### config.mk
export PLATFORM = asap7
export DESIGN_NAME = if_fetch_unit
export DESIGN_NICKNAME = d
export VERILOG_FILES = /design/src/rtl/if_fetch_unit.sv
export SDC_FILE = /design/constraint.sdc
export NUM_CORES = 2
export LEC_CHECK = 0
export ABC_AREA = 0
export BUFFER_PORTS_ARGS = -buffer_cell BUFx3_ASAP7_75t_R
export CAP_MARGIN = 20
export CORE_MARGIN = 3
export CORE_UTILIZATION = 35
export CORNER = BC
export CTS_CLUSTER_SIZE = 25
export DETAILED_ROUTE_END_ITERATION = 7
export PLACE_DENSITY = 0.55
export RECOVER_POWER = 25
export SETUP_SLACK_MARGIN = 20.0
export SLEW_MARGIN = 20
export SYNTH_ARGS = -nofsm -noshare
export SYNTH_HDL_FRONTEND = slang
export SYNTH_SLANG_ARGS = --single-unit
### constraint.sdc
# times in ps, capacitances in fF
create_clock -name clk -period 620 [get_ports clk]
set_input_delay 31 -clock clk [delete_from_list [all_inputs] [get_ports clk]]
set_output_delay 31 -clock clk [all_outputs]
set_load 10 [all_outputs]
### src/rtl/if_fetch_unit.sv
// Instruction fetch: PC register, imem address, and a direct-mapped
// BTB of 2-bit saturating counters that predicts the next fetch PC.
module if_fetch_unit #(
    parameter logic [31:0] RESET_PC  = 32'h0000_0000,
    parameter int          BTB_IDX_W = 4
) (
    input  logic        clk,
    input  logic        rst_n,
    input  logic        stall,
    input  logic        redirect_valid,
    input  logic [31:0] redirect_pc,
    input  logic        upd_valid,
    input  logic [31:0] upd_pc,
    input  logic        upd_taken,
    input  logic [31:0] upd_target,
    output logic [31:0] imem_addr,
    input  logic [31:0] imem_rdata,
    output logic [31:0] pc_out,
    output logic [31:0] instr_out,
    output logic        predictedTaken_out,
    output logic [31:0] predictedTarget_out
);

    localparam int N     = 1 << BTB_IDX_W;
    localparam int TAG_W = 30 - BTB_IDX_W;

    logic [31:0]          pc;
    logic [31:0]          next_pc;
    logic [N-1:0]         btb_valid;
    logic [TAG_W-1:0]     btb_tag    [N];
    logic [31:0]          btb_target [N];
    logic [1:0]           btb_ctr    [N];

    logic [BTB_IDX_W-1:0] idx;
    logic [TAG_W-1:0]     tag;
    logic                 hit;
    logic                 pred_taken;
    logic [31:0]          pred_target;

    logic [BTB_IDX_W-1:0] u_idx;
    logic [TAG_W-1:0]     u_tag;
    logic                 u_hit;
    logic [31:0]          u_target;
    logic [31:0]          r_pc;
    logic                 unused_low_bits;

    assign idx         = pc[BTB_IDX_W+1:2];
    assign tag         = pc[31:BTB_IDX_W+2];
    assign hit         = btb_valid[idx] && (btb_tag[idx] == tag);
    assign pred_taken  = hit && btb_ctr[idx][1];
    assign pred_target = pred_taken ? btb_target[idx] : pc + 32'd4;

    assign u_idx    = upd_pc[BTB_IDX_W+1:2];
    assign u_tag    = upd_pc[31:BTB_IDX_W+2];
    assign u_hit    = btb_valid[u_idx] && (btb_tag[u_idx] == u_tag);
    assign u_target = {upd_target[31:2], 2'b00};
    assign r_pc     = {redirect_pc[31:2], 2'b00};

    assign unused_low_bits = ^{upd_pc[1:0], upd_target[1:0], redirect_pc[1:0]};

    assign imem_addr           = pc;
    assign pc_out              = pc;
    assign instr_out           = imem_rdata;
    assign predictedTaken_out  = pred_taken;
    assign predictedTarget_out = pred_target;

    // Redirect wins over stall so a flush is never lost behind a hold.
    always_comb begin
        next_pc = pred_target;
        if (redirect_valid) begin
            next_pc = r_pc;
        end else if (stall) begin
            next_pc = pc;
        end
    end

    always_ff @(posedge clk or negedge rst_n) begin
        if (!rst_n) begin
            pc <= {RESET_PC[31:2], 2'b00};
        end else begin
            pc <= next_pc;
        end
    end

    always_ff @(posedge clk or negedge rst_n) begin
        if (!rst_n) begin
            btb_valid <= '0;
            for (int i = 0; i < N; i++) begin
                btb_tag[i]    <= '0;
                btb_target[i] <= '0;
                btb_ctr[i]    <= 2'b01;
            end
        end else if (upd_valid) begin
            if (u_hit) begin
                if (upd_taken) begin
                    btb_target[u_idx] <= u_target;
                    if (btb_ctr[u_idx] != 2'b11) begin
                        btb_ctr[u_idx] <= btb_ctr[u_idx] + 2'd1;
                    end
                end else if (btb_ctr[u_idx] != 2'b00) begin
                    btb_ctr[u_idx] <= btb_ctr[u_idx] - 2'd1;
                end
            end else if (upd_taken) begin
                // Allocation evicts whatever aliased into this slot.
                btb_valid[u_idx]  <= 1'b1;
                btb_tag[u_idx]    <= u_tag;
                btb_target[u_idx] <= u_target;
                btb_ctr[u_idx]    <= 2'b10;
            end
        end
    end

endmodule

# Yosys cells after proc, flatten, opt, wreduce, memory -nomap -nowiden
# Index checks and enable logic that the tools add are counted.
# totals
register_bits	1008
input_bits	134
out_inout_bits	129
wordCells	121
# op_classes
addsub	3
order_cmp	6
eq_ne	5
mux	39
bitwise	7
reduce_logical	11
# op_table
op	count
$bwmux 512	1
$bwmux 416	1
$mux 32	11
$bmux 26 s4	2
$mux 26	5
$bmux 32 s4	1
$demux 32 s4	1
$demux 26 s4	1
$bwmux 32	2
$eq 26x26->1	2
$add 32x3->32 const B	1
$or 16x16->16	2
$and 16x16->16	1
$bmux 2 s4	2
$not 16->16	1
$ge 5x5->1 const B	2
$lt 4x5->1 const B	2
$mux 2	5
$not 4->5	2
$bmux 1 s4	2
$demux 2 s4	1
$reduce_bool 2->1	3
$logic_and 1x1->1	5
$lt 5x1->1 const B	1
12 further kinds	14

# Logic depth before layout (Yosys ltp)
# depth
word_depth	10
depth_mapped	18
ltp_nobuf	12

# Least setup slack after synthesis
# OpenSTA, ideal clock, no wires.
# synth_timing
kind	reg-to-output
start	register pc[3] (netlist: imem_addr[3])
end	output predictedTarget_out[31]
arrival_time_ps	380.2
required_ps	589.0
path_slack_ps	208.8
path_stages_with_launch	13
n_path_buf	2
cell_sequence	DFFASRHQNx1 > BUFx3 > BUFx6f > OR5x1 > OR5x1 > OR4x1 > OR3x1 > OR3x1 > OR3x1 > OR3x1 > XNOR2x1 > NOR2x1 > OR2x2
# synth_between
elab_chain_cells	8
elab_cells_between_ends	17
# synth_rtl
item	line	rtl
start: declaration	27	logic [31:0] pc;
start signal: assignment	79	pc <= {RESET_PC[31:2], 2'b00};
start signal: assignment	81	pc <= next_pc;
$not 4->5 (not written as such)	49, 50, 51	
$bmux 26 s4	49	assign hit = btb_valid[idx] && (btb_tag[idx] == tag);
$mux 26 (not written as such) (2 in a row)	49	
$eq 26x26->1	49	
$logic_and 1x1->1	49	
$logic_and 1x1->1	50	assign pred_taken = hit && btb_ctr[idx][1];
$mux 32 *	51	assign pred_target = pred_taken ? btb_target[idx] : pc + 32'd4;
end: declaration	21	output logic [31:0] predictedTarget_out
# Mark *: on every way between the ends. The rest lies on a longest branch, timed or not. The select of a mux whose other input is x is not followed.

# Worst setup path in the final report
# layout_timing
start	register pc[2] (netlist: imem_addr[2])
end	output predictedTarget_out[24]
# The elaborated chain is that of the path after synthesis.

==> parameters.txt <==
Parameter                              Value

Critical path
  Critical-path maximum fanout    45
  CP most frequent cell    BUFx6f
  Slowest CP cell    DFFASRHQNx1
  List of cells traversed by the critical path    BUFx6f > BUFx6f > BUFx10 > NAND2x1 > OA211x2 > OR3x1 > AND3x1 > AO21x1 > XNOR2x2 > OR5x1 > OR3x2 > INVx4 > BUFx6f > AND3x1 > OR2x2 > BUFx3
  Family with the most delay on the worst path    simple AND/OR/NAND/NOR gates
  Critical path endpoint category    output pin
  CP arrival    562 ps
  Kind of critical path    reg2out
  Startpoint Class    flop
  Max stage delay on crit path    51 ps
  Required time at the endpoint of the critical path    589 ps
  Buffer and inverter count on the worst path    6

Finish
  Fraction of final layout cells sized beyond drive strength 1    0.255
  Filler Cells Inserted    11.8k
  Antenna diodes    0
  Final Instance Count excl. Fillers    7,840
  Net total in the final layout    7,478
  Area growth, synth to finish    11.0%

Drt
  DRC    0
  DRT Pass-1 Iters    6
  Final routed wirelength across all metal layers    29,200 µm
  Vias per std cell    8.79
  Antenna-violating nets left    0
  Violation count after the first detailed-route iteration    1,876
  Routed wire per std cell    3.72 µm
  Vias    68.9k

Die
  Core box area    2430 µm²
  Number of rows in the core area    182
  Initial cell density of the core    0.353
  IO Pins    263
  Height of the die    55.5 µm
  Chip width    55.5 µm
  Die Outline Area    3080 µm²

CTS
  Buffer levels on the longest clock path    3
  Clock tree from TritonCTS    built
  H-Tree Depth    2
  Clk Latency, worst-skew pair    87 ps
  Buffer cell driving the clock tree root    BUFx16f
  Cts bufs inserted    53
  Post-CTS clock slew at the launch and capture registers of the worst setup and hold paths    18 ps
  CTS sink cnt    976

Timing
  Share of the cycle needed by the critical path after routing    0.957
  Worst setup margin    26.9 ps
  Sum Neg Setup Slack    0 ps
  Post-route minimum period    593 ps
  Worst Max-Slew Pin Slew    314 ps
  Worst rel slew slack    0.0188
  Number of pins with negative max-slew slack in the final report    0
  Peak clock frequency supported by timing    1690 MHz
  Setup Skew    14.6 ps
  Endpoints failing setup    0
  Total count of hold-check failures in the final report    0
  Unrepaired setup endpoints after global routing    yes

Pwr
  Power density over the cells    8350 nW/µm²
  Worst vdd rail ir drop    0.00407 V
  Leak Pwr    478 nW

Global routing
  First-pass GRT wire length    40,300 µm
  Sum of overflow across all layers after global routing    0
  Aggregate global-route resource usage    0.108
  Vias in the first global route    57.7k
  Largest net degree at the start of global routing    123

Placement
  Input/output buffers    192
  Final Wtd Congestion    0.600
  Pre-CTS setup slack    79.8 ps
  Placed Cells    7,382
  Total half-perimeter wirelength after legalization and detailed placement    17,600 µm

Synthesis
  Top area cells in the synthesized netlist    DFFASRHQNx1, AO21x1, NOR2x1, BUFx2, OA211x2
  Ys async rst share    1.00
  Post-Syn Area    858 µm²
  Unique cell type count in the Yosys netlist    50
  Area leader, netlist    DFFASRHQNx1
  Gate Count Post-Synth    6,279
  Area fraction of the dominant cell type after synthesis    0.431
  Seq cells post-synth    976
  Part of the Yosys area used for sequential elements    0.431
  Mean instance size in the synthesized netlist    0.137 µm²
  Most used DFF post-synth    DFFASRHQNx1
  Yosys Warn Count    1

Worst hold path
  Hold WC Path Type    in2reg

Run status
  Outcome    finished clean

Run
  Max_cap viols    0
## final cells by class
type | count | area (µm²) | area share
timing repair buffer | 722 | 61.9 | 0.0650
tie | 976 | 42.7 | 0.0448
inverter | 426 | 18.8 | 0.0198
multi-input combinational | 4189 | 416 | 0.437
tap | 456 | 13.3 | 0.0140
sequential | 976 | 370 | 0.389
clock buffer | 75 | 26.1 | 0.0275
clock inverter | 20 | 2.99 | 0.00314
## logic make-up after synthesis
group,share of synthesized area
DFF,0.431
other,0.0000510
and+or+nand+nor,0.216
AOI/OAI and AO/OA,0.262
buffers and inverters,0.0839
xor gates and xnor gates,0.00656
## per-stage QoR
stage                      util  instance area, µm²  total power, mW  hold slack [ps]
final                     0.392                 952             7.95             8.26
after global routing      0.392                 952             8.14             5.82
after CTS                 0.391                 951             7.92           0.0319
after detailed placement  0.368                 896             5.65             39.9
after global placement    0.368                 896             5.63             40.3
after floorplan               -                 900             5.27             5.21
## state kept, by name (all words and copies together) (netlist names)
name        cells
imem_addr      32
btb_target    480
btb_tag       416
btb_ctr        32
btb_valid      16
## cell usage in the layout, fill, tap and decap left out, types with 16 or more instances in the layout
cell / n
AO21x2: 23
OR2x2: 59
AO32x1: 16
AND4x2: 16
AND3x1: 393
XNOR2x2: 32
TIEHIx1: 976
OA21x2: 141
OR4x1: 28
BUFx3: 297
AND4x1: 24
OAI21x1: 28
OA211x2: 340
OA222x2: 96
AO221x1: 28
OA31x2: 47
AOI211x1: 60
NOR2x1: 658
INVx1: 420
AND2x2: 237
BUFx2: 376
AO21x1: 1180
OR3x1: 180
AO22x1: 52
NAND2x1: 405
BUFx6f: 48
OR5x1: 19
BUFx24: 48
DFFASRHQNx1: 976
## final timing paths
kind                                from                 endpoint  slack, ps  depth (start not counted)
max                         imem_addr[2]  predictedTarget_out[24]         27                         16
max reg2reg                 imem_addr[2]            imem_addr[15]        118                         17
min reg2reg                btb_valid[15]            btb_valid[15]         41                          1
max in group asynchronous          rst_n          btb_target[470]        259                          7
min                           upd_pc[25]             btb_tag[331]          8                          4
min in group asynchronous          rst_n             btb_tag[103]         39                          5
## power by group
part	internal, mW	switching, mW	total (mW)
Clock	1.29	0.935	2.23
Sequential	2.76	0.412	3.17
Combinational	1.32	1.24	2.56
Total	5.36	2.59	7.95
## metal layers
metal  up-vias  GRT usage  wire (µm)
M1       22800          -          -
M2       40100      0.250      10400
M3        5505      0.224      14300
M4         494     0.0346       3790
M5          23     0.0162        662
M6           4   0.000277         16
M7           -          0          0
## worst register-to-register path, delay by kind of cell, from the launching register on
family,cells,stage delay (ps)
AOI/OAI and AO/OA,4,71
xor gates and xnor gates,1,32
buffers and inverters,6,124
DFF,1,51
and+or+nand+nor,6,209
## synthesized netlist by cell type (all sizes together) (2+ instances only)
| library cell | number |
|---|---|
| AND2 | 245 |
| AND3 | 393 |
| AND4 | 40 |
| AO21 | 1203 |
| AO22 | 53 |
| AO221 | 28 |
| AO222 | 3 |
| AO31 | 10 |
| AO32 | 16 |
| AOI21 | 15 |
| AOI211 | 60 |
| AOI22 | 6 |
| BUF | 687 |
| DFFASRHQN | 976 |
| INV | 426 |
| NAND2 | 416 |
| NAND3 | 9 |
| NOR2 | 660 |
| NOR3 | 13 |
| OA21 | 141 |
| OA211 | 340 |
| OA22 | 7 |
| OA222 | 96 |
| OA31 | 47 |
| OA33 | 15 |
| OAI21 | 28 |
| OAI22 | 15 |
| OR2 | 60 |
| OR3 | 182 |
| OR4 | 28 |
| OR5 | 20 |
| XNOR2 | 33 |
| XOR2 | 2 |
## repair_timing
item                       in CTS  in global routing
gates resized for setup         8                 20
setup buffers                   2                  4
pin swaps                       1                  3
hold buffers                  353                  0
cloned                          0                  0
hold endpoints to repair     1025                  0
setup endpoints to repair      20                 19
Power figures use the tool's default switching activity.
